`config.mk`:
```
export PLATFORM = ihp-sg13g2
export DESIGN_NAME = accum_alu_core_flat
export DESIGN_NICKNAME = d
export VERILOG_FILES = /design/src/rtl/accum_alu_core_if.sv /design/src/rtl/accum_alu_core.sv /design/src/flat_wrapper.sv
export SDC_FILE = /design/constraint.sdc
export NUM_CORES = 1
export LEC_CHECK = 0
export BUFFER_PORTS_ARGS = -buffer_cell sg13g2_buf_2
export CORE_MARGIN = 20
export CORE_UTILIZATION = 44
export CTS_BUF_LIST = sg13g2_buf_2
export DETAILED_ROUTE_END_ITERATION = 12
export PLACE_DENSITY_LB_ADDON = 0.12
export SLEW_MARGIN = 10
export SYNTH_ARGS = -nofsm -noshare
export SYNTH_HDL_FRONTEND = slang
export SYNTH_SLANG_ARGS = --single-unit
```
`constraint.sdc`:
```
create_clock -name clk -period 2.37 [get_ports clk]
set_input_delay 0.474 -clock clk [delete_from_list [all_inputs] [get_ports clk]]
set_output_delay 0.474 -clock clk [all_outputs]
set_load 0.03 [all_outputs]
```
`src/rtl/accum_alu_core_if.sv`:
```
// ---------------------------------------------------------------------------
// accum_alu_core_if
//
// Purpose:
//   Bundles the request side, the result side and the status flags of the
//   accumulate/ALU core so that producer, core and consumer can be wired
//   with a single connection. Clock and reset are kept outside the bundle.
//
// Signal summary (direction as seen from the core, i.e. the slave modport):
//   ena         in   gates acceptance of new requests
//   in_valid    in   request present
//   in_ready    out  core can take a request this cycle
//   in_a        in   operand A                     [WIDTH]
//   in_b        in   operand B (ADD/SUB only)      [WIDTH]
//   in_ch       in   target channel                [CHW]
//   in_op       in   00 ADD, 01 SUB, 10 ACC, 11 CLR
//   in_sat      in   1 = saturate, 0 = wrap
//   out_valid   out  result register holds a result
//   out_ready   in   downstream takes the result
//   out_data    out  result                        [WIDTH]
//   out_ch      out  channel of the result         [CHW]
//   out_ovf     out  overflow/underflow for this result
//   ovf_sticky  out  per-channel sticky overflow   [CHANNELS]
// ---------------------------------------------------------------------------
interface accum_alu_core_if #(
    parameter int WIDTH    = 8,
    parameter int CHANNELS = 4
);
    localparam int CHW = $clog2(CHANNELS);

    logic                ena;
    logic                in_valid;
    logic                in_ready;
    logic [WIDTH-1:0]    in_a;
    logic [WIDTH-1:0]    in_b;
    logic [CHW-1:0]      in_ch;
    logic [1:0]          in_op;
    logic                in_sat;
    logic                out_valid;
    logic                out_ready;
    logic [WIDTH-1:0]    out_data;
    logic [CHW-1:0]      out_ch;
    logic                out_ovf;
    logic [CHANNELS-1:0] ovf_sticky;

    // Producer/consumer side: drives requests and the result-side ready.
    modport master (
        output ena,
        output in_valid,
        output in_a,
        output in_b,
        output in_ch,
        output in_op,
        output in_sat,
        output out_ready,
        input  in_ready,
        input  out_valid,
        input  out_data,
        input  out_ch,
        input  out_ovf,
        input  ovf_sticky
    );

    // Core side.
    modport slave (
        input  ena,
        input  in_valid,
        input  in_a,
        input  in_b,
        input  in_ch,
        input  in_op,
        input  in_sat,
        input  out_ready,
        output in_ready,
        output out_valid,
        output out_data,
        output out_ch,
        output out_ovf,
        output ovf_sticky
    );
endinterface

```
`src/rtl/accum_alu_core.sv`:
```
// ---------------------------------------------------------------------------
// accum_alu_core
//
// Purpose:
//   Registered multi-channel add / subtract / accumulate engine. Each
//   accepted request produces one result one cycle later in an output
//   register guarded by a valid/ready handshake. Every accepted request also
//   writes its final result into the accumulator of its channel, so ACC
//   always builds on the most recent result of that channel. Unsigned
//   overflow (carry) or underflow (borrow) is reported per result and
//   latched per channel in a sticky flag; optional saturation clamps the
//   result to all-ones (ADD/ACC) or zero (SUB).
//
// Ports:
//   clk    in   rising-edge clock
//   rst_n  in   asynchronous active-low reset
//   bus    --   accum_alu_core_if.slave (request, result and status signals)
//
// Parameters:
//   WIDTH     operand/result width (>= 2)
//   CHANNELS  number of accumulators (power of two, >= 2)
// ---------------------------------------------------------------------------
module accum_alu_core #(
    parameter int WIDTH    = 8,
    parameter int CHANNELS = 4
) (
    input  logic                  clk,
    input  logic                  rst_n,
    accum_alu_core_if.slave       bus
);
    localparam int CHW = $clog2(CHANNELS);

    typedef enum logic [1:0] {
        OP_ADD = 2'b00,
        OP_SUB = 2'b01,
        OP_ACC = 2'b10,
        OP_CLR = 2'b11
    } op_e;

    // State
    logic [WIDTH-1:0]    r_acc [CHANNELS];
    logic [WIDTH-1:0]    r_outData;
    logic [CHW-1:0]      r_outCh;
    logic                r_outOvf;
    logic                r_outValid;
    logic [CHANNELS-1:0] r_ovfSticky;

    // Datapath
    op_e                 w_op;
    logic                w_inReady;
    logic                w_accept;
    logic [WIDTH-1:0]    w_accSel;
    logic [WIDTH-1:0]    w_addend;
    logic [WIDTH:0]      w_sum;
    logic [WIDTH:0]      w_diff;
    logic [WIDTH-1:0]    w_result;
    logic                w_ovf;

    // A new request can be taken whenever the result register is free or is
    // being emptied on this very edge; ena only gates the request side so a
    // pending result still drains while ena is low.
    assign w_inReady = bus.ena && (!r_outValid || bus.out_ready);
    assign w_accept  = bus.in_valid && w_inReady;

    assign w_op = op_e'(bus.in_op);

    // The accumulator is read before this edge's update, so back-to-back ACC
    // on one channel naturally sees the value written on the previous edge.
    assign w_accSel = r_acc[bus.in_ch];

    // ADD and ACC share one adder; only the second operand differs.
    assign w_addend = (w_op == OP_ACC) ? w_accSel : bus.in_b;

    // One extra bit holds the carry (sum) or the borrow (difference): for
    // a < b the WIDTH+1-bit wrap-around difference always has its top bit set.
    assign w_sum  = {1'b0, bus.in_a} + {1'b0, w_addend};
    assign w_diff = {1'b0, bus.in_a} - {1'b0, bus.in_b};

    // Final result selection including saturation.
    always_comb begin
        w_result = '0;
        w_ovf    = 1'b0;
        case (w_op)
            OP_ADD, OP_ACC: begin
                w_ovf    = w_sum[WIDTH];
                w_result = (w_ovf && bus.in_sat) ? {WIDTH{1'b1}} : w_sum[WIDTH-1:0];
            end
            OP_SUB: begin
                w_ovf    = w_diff[WIDTH];
                w_result = (w_ovf && bus.in_sat) ? {WIDTH{1'b0}} : w_diff[WIDTH-1:0];
            end
            default: begin
                w_ovf    = 1'b0;
                w_result = '0;
            end
        endcase
    end

    // Per-channel accumulators: only the addressed channel is written, and
    // only on an accepted request.
    always_ff @(posedge clk or negedge rst_n) begin
        if (!rst_n) begin
            for (int i = 0; i < CHANNELS; i++) begin
                r_acc[i] <= '0;
            end
        end else if (w_accept) begin
            r_acc[bus.in_ch] <= w_result;
        end
    end

    // Result register: a new accept always wins (it also covers the case
    // where the old result is consumed on the same edge); otherwise the
    // register empties when the consumer takes it and is held otherwise.
    always_ff @(posedge clk or negedge rst_n) begin
        if (!rst_n) begin
            r_outValid <= 1'b0;
            r_outData  <= '0;
            r_outCh    <= '0;
            r_outOvf   <= 1'b0;
        end else if (w_accept) begin
            r_outValid <= 1'b1;
            r_outData  <= w_result;
            r_outCh    <= bus.in_ch;
            r_outOvf   <= w_ovf;
        end else if (bus.out_ready) begin
            r_outValid <= 1'b0;
        end
    end

    // Sticky overflow flags: set by any overflowing result on the channel,
    // cleared only by a CLR on that channel.
    always_ff @(posedge clk or negedge rst_n) begin
        if (!rst_n) begin
            r_ovfSticky <= '0;
        end else if (w_accept) begin
            if (w_op == OP_CLR) begin
                r_ovfSticky[bus.in_ch] <= 1'b0;
            end else if (w_ovf) begin
                r_ovfSticky[bus.in_ch] <= 1'b1;
            end
        end
    end

    assign bus.in_ready   = w_inReady;
    assign bus.out_valid  = r_outValid;
    assign bus.out_data   = r_outData;
    assign bus.out_ch     = r_outCh;
    assign bus.out_ovf    = r_outOvf;
    assign bus.ovf_sticky = r_ovfSticky;

endmodule

```
`src/flat_wrapper.sv`:
```
// flat-port wrapper written by rule: the top's interface ports become plain ports
module accum_alu_core_flat 
#(
    parameter int WIDTH    = 8,
    parameter int CHANNELS = 4
)
  (clk, rst_n, bus_ena, bus_in_valid, bus_in_a, bus_in_b, bus_in_ch, bus_in_op, bus_in_sat, bus_out_ready, bus_in_ready, bus_out_valid, bus_out_data, bus_out_ch, bus_out_ovf, bus_ovf_sticky);
  accum_alu_core_if #(.WIDTH(WIDTH), .CHANNELS(CHANNELS)) bus_i ();
  input  logic clk;
  input  logic rst_n;
  input wire logic [$bits(bus_i.ena)-1:0] bus_ena;
  input wire logic [$bits(bus_i.in_valid)-1:0] bus_in_valid;
  input wire logic [$bits(bus_i.in_a)-1:0] bus_in_a;
  input wire logic [$bits(bus_i.in_b)-1:0] bus_in_b;
  input wire logic [$bits(bus_i.in_ch)-1:0] bus_in_ch;
  input wire logic [$bits(bus_i.in_op)-1:0] bus_in_op;
  input wire logic [$bits(bus_i.in_sat)-1:0] bus_in_sat;
  input wire logic [$bits(bus_i.out_ready)-1:0] bus_out_ready;
  output wire logic [$bits(bus_i.in_ready)-1:0] bus_in_ready;
  output wire logic [$bits(bus_i.out_valid)-1:0] bus_out_valid;
  output wire logic [$bits(bus_i.out_data)-1:0] bus_out_data;
  output wire logic [$bits(bus_i.out_ch)-1:0] bus_out_ch;
  output wire logic [$bits(bus_i.out_ovf)-1:0] bus_out_ovf;
  output wire logic [$bits(bus_i.ovf_sticky)-1:0] bus_ovf_sticky;
  assign bus_i.ena = bus_ena;
  assign bus_i.in_valid = bus_in_valid;
  assign bus_i.in_a = bus_in_a;
  assign bus_i.in_b = bus_in_b;
  assign bus_i.in_ch = bus_in_ch;
  assign bus_i.in_op = bus_in_op;
  assign bus_i.in_sat = bus_in_sat;
  assign bus_i.out_ready = bus_out_ready;
  assign bus_in_ready = bus_i.in_ready;
  assign bus_out_valid = bus_i.out_valid;
  assign bus_out_data = bus_i.out_data;
  assign bus_out_ch = bus_i.out_ch;
  assign bus_out_ovf = bus_i.out_ovf;
  assign bus_ovf_sticky = bus_i.ovf_sticky;
  accum_alu_core #(.WIDTH(WIDTH), .CHANNELS(CHANNELS)) u_core (.clk(clk), .rst_n(rst_n), .bus(bus_i));
endmodule
```
==> results.md, run 1 <==
- The non-filler instance count after layout is slightly above 400.
- The maximum fanout along the worst path is 8.
- The number of failing hold endpoints at the final stage is 0.
- The placed wire-length estimate is slightly below 9000 um.
- The routed layout has around 2,600 vias.
- Synthesis inferred 48 register bits.
- The antenna diode count is 0.
- The CTS tree is built.
- The total placed instance area is slightly above 6000 sq um.
- From synthesis to final layout, the design area changed by 11.3%.
- The remaining design rule violation count is 0.
- In the layout the commonest cells are buf_2, dfrbpq_1, buf_1, mux2_1, nor2_1.
- The clock latency reported for the late side of the worst-skew pair is ~0.26 ns.
- The min-delay analysis places its worst path in the category reg -> reg.
- The tap cell count is 0.
- The critical path data required time is approximately 2.5 ns.
- Across the whole layout, storage elements account for approximately 2400 sq um.
- The synthesized netlist occupies a cell area of about 5700 sq um.
- Dividing the final minimum period by the clock period gives between 80% and 90%.
- The standard cell core area is roughly 12,000 sq um.
- The headroom to the max-slew limit is 83.8%.
- Hold is met by 0.303 ns.
- Once detail routing completed, the nets flagged for antenna violations numbered 0.
- The number of resized instances in the post-cts repair step is 0.
- The detail-routed net length per standard cell is 26.5 um.
- The count of hold-fix buffers inserted at cts is 0.
- In this run the vertical extent of the chip is ~150 um.
- The flow ran to the end, and the final reports show no timing, DRC or antenna violations.
- The floorplan die area is 23,500 sq um.
- The number of global-route vias before repair is between 2,000 and 3,000.
- The worst register-to-register path has a setup slack of about 0.53 ns.
- The clock skew after layout is between 0.009 and 0.01 ns.
- Summing the sequential cell areas from Yosys gives 41.6% of the chip area.
- The multi-input logic area is between 3000 and 4000 sq um.
- The actual slew at the worst max-slew pin is around 0.4 ns.
- The post-synthesis average cell area is ~17 sq um.
- Once the floorplan was initialized, standard cells occupied between 40% and 50% of the core.
- For this design the top-level I/O count stands at 43.
- After global routing the overflow that remains totals 0.
- Across the VDD grid, the largest voltage drop is about 0.0025 V.
- Of the cells placed in the final design, the portion with a size suffix greater than 1 is between 15 and 20%.
- The count of routing violations after the opening detailed-route iteration is between 100 and 150.
- The clock-pin slew on the worst setup and hold paths is approximately 0.070 ns.
- Before antenna repair, the detailed router went through 4 iterations.
- The synthesized netlist cell count is 330.
- The signal arrival time at the worst endpoint is roughly 2.2 ns.
- The depth of the CTS H-tree is 3.
- The TritonCTS buffer count is 9.
- The analysis attributes to cell leakage a power of between 0.4 and 0.5 uW.
- Setup violations remaining at the end of the flow were counted as 0.
- Once the clock tree was built, the setup fixing pass inserted 0 buffers.
- The number of max-fanout violations in the final report is 0.
- The library cell used most frequently in the layout, excluding fill and tap cells, is buf_2.
- The minimum setup slack after placement is approximately 0.0015 ns.
- The global placement routability congestion is 0.501.
- The per-cell via count in the routed design is roughly 6.3.
- The clock passes through at most 2 buffers.
- During placement, the flow inserted port buffers numbering 42.
- The worst setup path is of the in -> reg kind.
- Power spread over the standard cell area amounts to 364 nW/um^2.
- The cell at the root of the clock tree is buf_2.
- The post-placement cell count is around 400.
- The chip width is ~150 um.
- The first global-routing pass estimated 17,100 um of wire.
- The wire length reported by the detailed router is roughly 11,000 um.
- The cell area after layout is roughly 6300 sq um.
- The worst path meets setup with approximately 0.31 ns of slack.
- The worst setup path is captured at a flop.
- The final-stage net count is ~440.
- Setup repair after global routing left no endpoint under its margin.
- For this run, the number of Yosys warnings is 1.
- The worst path needs about 2.1 ns of the cycle, external delays included.
- The number of filler instances in the final layout is 730.
- The number of core rows is 29.
- The worst hold path was traced through 2 stages.
- Clock tree synthesis found a total of between 40 and 50 sinks.
- Synthesis produced a netlist with a net count of around 360.
- The worst setup path is launched from a primary input.
- Max-cap violations in this run came to 0.
- The pin count of the biggest net entering global routing is 9.
- The number of antenna violations at the first check in global routing is 0.
- Measured in cells, the most critical reg-to-reg path has a length of 10.
- The timing-limited maximum frequency is 0.486 GHz.
- The post-synthesis cell type count is 33.
- The total count of max-transition violations in the final report is 0.
- Adding up every negative setup slack in the final design gives 0 ns.
- Global routing used between 6 and 7% of the available tracks across all layers.
- The most frequently used flop master after synthesis is dfrbpq_1.
==> cell usage after synthesis (4+ instances only) <==
master,instances,area (sq um)
mux2_1,34,617
mux4_1,8,305
a22oi_1,6,65.1
or2_1,7,63.5
nor2b_1,13,118
mux2_2,9,180
nor2_1,26,189
nand3_1,12,109
dfrbpq_1,48,2350
and2_1,9,81.6
xnor2_1,14,203
a21oi_1,19,172
o21ai_1,18,163
xor2_1,4,58.1
nand2b_1,13,118
inv_1,18,98.0
nand2_1,20,145
nor3_1,21,191
a221oi_1,4,58.1
==> state kept, by name (all words and copies together) (netlist names) <==
register / cells
u_core.bus.out_ovf: 1
u_core.r_acc: 32
u_core.bus.out_valid: 1
u_core.bus.out_data: 8
u_core.bus.out_ch: 2
u_core.bus.ovf_sticky: 4
==> path summary, 6_finish.rpt <==
path | endpoint | start
min in group asynchronous | u_core.r_acc[0]$_DFFE_PN0P_ | rst_n
min | u_core.bus.out_ch[0]$_DFFE_PN0P_ | u_core.bus.out_ch[0]$_DFFE_PN0P_
max in group asynchronous | u_core.r_acc[21]$_DFFE_PN0P_ | rst_n
max reg2reg | u_core.r_acc[12]$_DFFE_PN0P_ | u_core.r_acc[0]$_DFFE_PN0P_
max | u_core.r_acc[12]$_DFFE_PN0P_ | bus_in_ch[0]
min reg2reg | u_core.bus.out_ch[0]$_DFFE_PN0P_ | u_core.bus.out_ch[0]$_DFFE_PN0P_
==> area by class of cell <==
type / instances / area share [%]
inverter: 19 / 1.67
multi-input combinational: 252 / 48.2
clock buffer: 9 / 1.30
sequential: 48 / 37.4
timing repair buffer: 85 / 11.5
==> layer usage <==
layer   vias up  track usage [%]  routed length [um]
Metal1     1374                -                   -
Metal3       51             10.5                5190
Metal2     1194             15.8                5180
Metal4        0                0                 591
Metal5        -                0                   0
==> cell families after synthesis <==
kind of cell              Yosys count  share of synthesized area, %
xor gates and xnor gates           18                          4.62
buffers and inverters              30                          4.78
AOI/OAI and AO/OA                  51                          9.08
muxes                              51                          19.5
and+or+nand+nor                   132                          20.4
DFF                                48                          41.6
==> where the power goes <==
part	switching, uW	internal [uW]
combinational	285	296
clock	162	75.3
sequential	73.8	1400
==> critical path: stages <==
cell,delay [ns]
buf_2,0.14
mux4_1,0.27
and3_1,0.16
o21ai_1,0.08
a221oi_1,0.22
a21oi_2,0.14
buf_1,0.15
xor2_1,0.12
a22oi_1,0.11
nand2_1,0.18
mux2_1,0.16
==> metrics by stage <==
stage / util, % / power [uW]
4_1_cts: 50.9 / 2300
2_1_floorplan: - / 1890
3_5_place_dp: 50.2 / 2080
3_3_place_gp: 50.2 / 2070
6_report: 50.9 / 2290
5_1_grt: 50.9 / 2400
No activity file was read; power rests on OpenSTA's default activity.
==> inputs of run 2 (changes only) <==
Settings changed: PLACE_DENSITY_LB_ADDON 0.12 to default.
==> results.md, run 2 (synthesis results as in run 1) <==
- Run status: finished clean (unchanged).
- The global placement routability congestion is 0.525 (was 0.501).
- The ratio of total power to cell area is 366 nW/um^2 (was 364 nW/um^2).
- The number of failing hold endpoints at the final stage came to 0 (unchanged).
- The minimum setup slack in the final design came to 0.262 ns (was 0.311 ns).
- The floorplan die area is 23,500 sq um (unchanged).
- The depth of the CTS H-tree is 3 (unchanged).
- The type of the most critical hold path is reg -> reg (unchanged).
- The total routing usage reported by global routing came to 6.06% (was 6.41%).
- The number of setup buffers added after CTS is 0 (unchanged).
- The TritonCTS buffer count came to 9 (unchanged).
- The worst hold slack after final layout was 0.299 ns (was 0.303 ns).
- The number of max-cap violations is 0 (unchanged).
- The detail-routed net length per standard cell is 25.7 um (was 26.5 um).
- The count of hold-fix buffers inserted at cts is 0 (unchanged).
- The setup violation total in the final timing report came to 0 (unchanged).
- The residual antenna-violating net count after detailed routing was 0 (unchanged).
- The pin count of the biggest net entering global routing is 9 (unchanged).
- The number of max-fanout violations in the final report came to 0 (unchanged).
- The critical path capture point type is a flop (unchanged).
- The largest buffer count on any clock path is 2 (unchanged).
- The tap cell count is 0 (unchanged).
- The total count of max-transition violations in the final report is 0 (unchanged).
- The maximum fanout along the worst path was 5 (was 8).
- The post-placement cell count was 394 (was 404).
- The number of cell instances on the worst register-to-register path came to 10 (unchanged).
- The number of resized instances in the post-cts repair step is 0 (unchanged).
- The clock-pin slew on the worst setup and hold paths is 0.07 ns (about the same).
- The CTS tree is built (unchanged).
- The most frequent standard cell in the layout excluding fill and tap cells is buf_2 (unchanged).
- The starting density of the core came to 45.7% (unchanged).
- The share of the clock period used by the worst path is 88.9% (was 86.9%).
- The fraction of final layout cells with drive strength greater than 1 is 17.1% (was 17.4%).
- The per-cell via count in the routed design is 6.34 (about the same).
- The quantity of I/O buffers inserted on ports is 42 (unchanged).
- Setup repair after global routing missed its margin: no (unchanged).
- The non-filler instance count after layout is 403 (was 413).
- The critical path data required time came to 2.51 ns (about the same).
- The headroom to the max-slew limit is 78.0% (was 83.8%).
- The area added between synthesis and finish was 9.98% (was 11.3%).
- The first-pass GRT wire length was 16,600 um (was 17,100 um).
- The via count came to 2,557 (was 2,619).
- The number of core rows was 29 (unchanged).
- The count of routing violations after the opening detailed-route iteration was 102 (was 137).
- The standard cell core area is 12,400 sq um (unchanged).
- The clock skew after layout was 0.00478 ns (was 0.00935 ns).
- The number of filler instances in the final layout is 716 (was 730).
- The number of antenna violations at the first check in global routing was 0 (unchanged).
- The overall overflow remaining after global route is 0 (unchanged).
- The antenna diode count is 0 (unchanged).
- The number of global-route vias before repair is 2,749 (was 2,729).
- The number of flip-flops in the largest register is 32 (unchanged).
- The shortest clock period the worst path allows after layout came to 2.11 ns (was 2.06 ns).
- The remaining design rule violation count is 0 (unchanged).
- The number of top-level design ports is 43 (unchanged).
- The number of search-and-repair iterations in the first detailed-routing pass is 4 (unchanged).
- The cell at the root of the clock tree is buf_2 (unchanged).
- The leakage power is 0.414 uW (was 0.408 uW).
- The nature of the critical path startpoint is a primary input (unchanged).
- The chip width is 153 um (unchanged).
- The final-layout setup total negative slack is 0 ns (unchanged).
- The cell depth of the worst hold path is 2 (unchanged).
- The peak supply drop is 0.00350 V (was 0.00252 V).
- The overall power consumption came to 2280 uW (was 2290 uW).
- The height of the chip was 153 um (unchanged).
- The clock latency reported for the late side of the worst-skew pair was 0.25 ns (was 0.26 ns).
- Top library cells by usage in the layout, fill and taps aside: buf_2, dfrbpq_1, mux2_1, buf_1, nor2_1 (was buf_2, dfrbpq_1, buf_1, mux2_1, nor2_1).
- The CTS sink count is 48 (unchanged).
- The register containing the most flip-flops in the final layout is u_core.r_acc (unchanged).
- The actual slew at the worst max-slew pin is 0.551 ns (was 0.406 ns).
- The wire length reported by the detailed router is 10,400 um (was 11,000 um).
- The signal arrival time at the worst endpoint is 2.25 ns (was 2.20 ns).
- The placed wire-length estimate was 8470 um (was 8940 um).
- The minimum setup slack after placement was 0.0234 ns (was 0.00145 ns).
- The category of the critical setup timing path was in -> reg (unchanged).
- The timing-limited maximum frequency was 0.474 GHz (was 0.486 GHz).
- The final-stage net count was 431 (was 441).
run 2: path summary, 6_finish.rpt:
kind	to	start	slack (ns)
max	u_core.r_acc[29]$_DFFE_PN0P_	bus_in_ch[1]	0.26
min	u_core.bus.out_ch[0]$_DFFE_PN0P_	u_core.bus.out_ch[0]$_DFFE_PN0P_	0.30
max reg2reg	u_core.r_acc[29]$_DFFE_PN0P_	u_core.r_acc[6]$_DFFE_PN0P_	0.48
min reg2reg	u_core.bus.out_ch[0]$_DFFE_PN0P_	u_core.bus.out_ch[0]$_DFFE_PN0P_	0.30
max in group asynchronous	u_core.r_acc[2]$_DFFE_PN0P_	rst_n	1.45
min in group asynchronous	u_core.bus.ovf_sticky[0]$_DFFE_PN0P_	rst_n	0.44
run 2: cell type report:
cell class / instances / area [sq um] / share of cell area [%]
flip-flops and latches: 48 / 2350 / 37.8
repair buffers: 75 / 648 / 10.4
clock buffers: 9 / 81.6 / 1.31
multi-input cells: 252 / 3030 / 48.8
inverters: 19 / 105 / 1.69
run 2: routing by layer:
layer   wire [um]  GRT usage, %  part of all wire [%]
Metal2       5010          13.5                    48
Metal5          0             0                     0
Metal4        125             0                   1.2
Metal3       5240          11.0                    51
run 2: power by group:
group | internal (uW) | switching [uW]
combinational | 290 | 280
clock | 75.3 | 158
sequential | 1400 | 74.6
run 2: through the flow:
step	instance area, sq um	util, %
finish	6220	50.3
global route	6220	50.3
CTS	6220	50.3
detailed placement	6140	49.6
global placement	6140	49.6
floorplan	5650	-
run 2: worst max-delay path, stage by stage:
cell and delay [ns]:
buf_2 0.12, mux4_1 0.25, mux2_2 0.14, xnor2_1 0.16
or4_1 0.25, o21ai_1 0.05, nor2b_1 0.17, nand4_1 0.27
nand4_1 0.11, buf_1 0.14, mux2_2 0.12
==> inputs of run 3 (changes only) <==
Settings changed: PLACE_DENSITY from default to 0.64, RECOVER_POWER from default to 25.
==> results.md, run 3 (synthesis results as in run 1) <==
- The clock skew after layout is 0.00652 ns (was 0.00478 ns).
- The count of hold-fix buffers inserted at cts came to 0 (unchanged).
- The category of the critical setup timing path is in -> reg (unchanged).
- The share of the clock period used by the worst path is 90.4% (was 88.9%).
- The uppermost metal layer occupied by signal nets was Metal4 (unchanged).
- The height of the chip is 153 um (unchanged).
- The via count is 2,579 (was 2,557).
- The most frequent standard cell in the layout excluding fill and tap cells is buf_2 (unchanged).
- The delay contributed by the slowest stage of the critical path is 0.27 ns (about the same).
- Top library cells by usage in the layout, fill and taps aside: buf_2, dfrbpq_1, mux2_1, buf_1, nor2_1 (unchanged).
- The timing-limited maximum frequency came to 0.467 GHz (was 0.474 GHz).
- The CTS tree is built (unchanged).
- The residual antenna-violating net count after detailed routing came to 0 (unchanged).
- The clock latency reported for the late side of the worst-skew pair came to 0.26 ns (was 0.25 ns).
- The first-pass GRT wire length is 17,300 um (was 16,600 um).
- The overall overflow remaining after global route was 0 (unchanged).
- The number of search-and-repair iterations in the first detailed-routing pass is 4 (unchanged).
- The wire length on Metal4 is 214 um (was 125 um).
- The number of setup buffers added after CTS is 0 (unchanged).
- The standard cell core area is 12,400 sq um (unchanged).
- The cell depth of the worst hold path was 2 (unchanged).
- The post-placement cell count came to 396 (was 394).
- The number of max-fanout violations in the final report is 0 (unchanged).
- The TritonCTS buffer count came to 9 (unchanged).
- The per-cell via count in the routed design is 6.37 (was 6.34).
- The utilization after layout is 50.2% (was 50.3%).
- The peak supply drop is 0.00351 V (was 0.00350 V).
- The setup violation total in the final timing report came to 0 (unchanged).
- The ratio of total power to cell area is 368 nW/um^2 (was 366 nW/um^2).
- The worst flop-to-flop path endpoint is u_core.bus.out_data[5]$_DFFE_PN0P_ (was u_core.r_acc[29]$_DFFE_PN0P_).
- The cell at the root of the clock tree is buf_2 (unchanged).
- The Metal3 wire length is 5300 um (was 5240 um).
- The remaining design rule violation count was 0 (unchanged).
- The slowest library cell on the worst path is nand4_1 (unchanged).
- The cell area after layout came to 6210 sq um (was 6220 sq um).
- The shortest clock period the worst path allows after layout was 2.14 ns (was 2.11 ns).
- The minimum setup slack after placement is -0.0702 ns (was 0.0234 ns).
- The origin of the critical flop-to-flop path is u_core.r_acc[6]$_DFFE_PN0P_ (unchanged).
- The total count of max-transition violations in the final report is 0 (unchanged).
- The clock-pin slew on the worst setup and hold paths was 0.07 ns (about the same).
- The wire length reported by the detailed router is 10,900 um (was 10,400 um).
- The largest buffer count on any clock path was 2 (unchanged).
- The number of buffer and inverter instances along the worst setup path was 3 (was 2).
- The pin count of the biggest net entering global routing is 9 (unchanged).
- The end of the worst hold path is u_core.bus.out_ch[1]$_DFFE_PN0P_ (was u_core.bus.out_ch[0]$_DFFE_PN0P_).
- The cell family with the largest share of critical-path delay is compound AO/OA/AOI/OAI gates (was simple AND/OR/NAND/NOR gates).
- The number of top-level design ports came to 43 (unchanged).
- The nature of the critical path startpoint is a primary input (unchanged).
- The fraction of final layout cells with drive strength greater than 1 was 16.5% (was 17.1%).
- The maximum fanout along the worst path came to 6 (was 5).
- The detail-routed net length per standard cell is 26.8 um (was 25.7 um).
- The headroom to the max-slew limit was 85.8% (was 78.0%).
- The non-filler instance count after layout is 405 (was 403).
- Cell Chain, Critical Path: buf_2 -> buf_1 -> mux4_1 -> and3_1 -> o21ai_1 -> a221oi_1 -> a21oi_2 -> o21ai_1 -> nand4_1 -> nand4_1 -> buf_1 -> mux2_2 (was buf_2 -> mux4_1 -> mux2_2 -> xnor2_1 -> or4_1 -> o21ai_1 -> nor2b_1 -> nand4_1 -> nand4_1 -> buf_1 -> mux2_2).
- The final-stage net count was 433 (was 431).
- The number of global-route vias before repair came to 2,781 (was 2,749).
- The Metal2 wire length is 5340 um (was 5010 um).
- The number of flip-flops in the largest register is 32 (unchanged).
- The count of routing violations after the opening detailed-route iteration is 123 (was 102).
- The antenna diode count is 0 (unchanged).
- The total placed instance area was 6130 sq um (was 6140 sq um).
- The critical path data required time was 2.52 ns (was 2.51 ns).
- Setup repair after global routing missed its margin: no (unchanged).
- The placed wire-length estimate came to 8870 um (was 8470 um).
- The global placement routability congestion was 0.511 (was 0.525).
- Run status: finished clean (unchanged).
- The number of failing hold endpoints at the final stage was 0 (unchanged).
- The minimum setup slack in the final design is 0.227 ns (was 0.262 ns).
- The number of resized instances in the post-cts repair step is 0 (unchanged).
- The register containing the most flip-flops in the final layout is u_core.r_acc (unchanged).
- The actual slew at the worst max-slew pin is 0.357 ns (was 0.551 ns).
- The area added between synthesis and finish is 9.82% (was 9.98%).
- The number of cell instances on the worst register-to-register path is 10 (unchanged).
- The critical path capture point type is a flop (unchanged).
- The floorplan die area is 23,500 sq um (unchanged).
- The number of max-cap violations is 0 (unchanged).
- The starting density of the core was 45.7% (unchanged).
- The number of filler instances in the final layout is 732 (was 716).
- The type of the most critical hold path is reg -> reg (unchanged).
- The signal arrival time at the worst endpoint came to 2.29 ns (was 2.25 ns).
- The leakage power is 0.414 uW (about the same).
- The tap cell count was 0 (unchanged).
- The total routing usage reported by global routing was 6.34% (was 6.06%).
- The number of core rows is 29 (unchanged).
- The depth of the CTS H-tree came to 3 (unchanged).
- The CTS sink count is 48 (unchanged).
- The worst hold slack after final layout is 0.300 ns (was 0.299 ns).
- The sequential cell area is 2350 sq um (unchanged).
- The launch point of the worst hold path is u_core.bus.out_ch[1]$_DFFE_PN0P_ (was u_core.bus.out_ch[0]$_DFFE_PN0P_).
- The slack of the worst reg-to-reg path is 0.44 ns (was 0.48 ns).
- The quantity of I/O buffers inserted on ports came to 42 (unchanged).
- The number of antenna violations at the first check in global routing is 0 (unchanged).
- The multi-input logic area is 3030 sq um (unchanged).
- The chip width is 153 um (unchanged).
==> run 3: cell type report <==
cell class                 instances  area share [%]
inverter                          19            1.69
timing repair buffer              77            10.3
multi-input combinational        252            48.8
sequential                        48            37.9
clock buffer                       9            1.32
==> run 3: power breakdown <==
| group | internal (uW) | total (uW) | switching, uW |
|---|---|---|---|
| logic | 288 | 575 | 286 |
| registers | 1400 | 1470 | 77.2 |
| clock network | 75.3 | 240 | 164 |
==> run 3: routing by layer <==
metal / track usage (%) / vias up
Metal1: - / 1355
Metal2: 14.8 / 1181
Metal3: 11.0 / 43
Metal4: 0 / 0
Metal5: 0 / -
==> run 3: worst register-to-register path, stage by stage, from the launching register on <==
cell,delay (ns)
dfrbpq_1,0.21
mux4_1,0.20
mux2_2,0.15
xnor2_1,0.16
or4_1,0.25
o21ai_1,0.05
nor2b_1,0.17
nand4_1,0.27
nand4_1,0.10
buf_1,0.14
mux2_2,0.13
==> run 3: worst max-delay path by stage <==
stage,to,slack (ns),from,depth (start not counted)
2_1_floorplan,u_core.bus.out_data[5]$_DFFE_PN0P_,0.39,bus_in_ch[1],10
3_3_place_gp,u_core.bus.out_data[5]$_DFFE_PN0P_,-0.02,bus_in_ch[1],12
3_5_place_dp,u_core.bus.out_data[5]$_DFFE_PN0P_,-0.07,bus_in_ch[1],12
4_1_cts,u_core.bus.out_data[5]$_DFFE_PN0P_,0.21,bus_in_ch[1],12
5_1_grt,u_core.bus.out_data[5]$_DFFE_PN0P_,0.1,bus_in_ch[1],12
6_report,u_core.bus.out_data[5]$_DFFE_PN0P_,0.23,bus_in_ch[1],12
==> run 3: through the flow <==
step,power (uW),setup TNS [ns]
6_report,2290,0
5_1_grt,2400,0
4_1_cts,2300,0
3_5_place_dp,2070,-0.808
3_3_place_gp,2060,-0.147
2_1_floorplan,1890,0
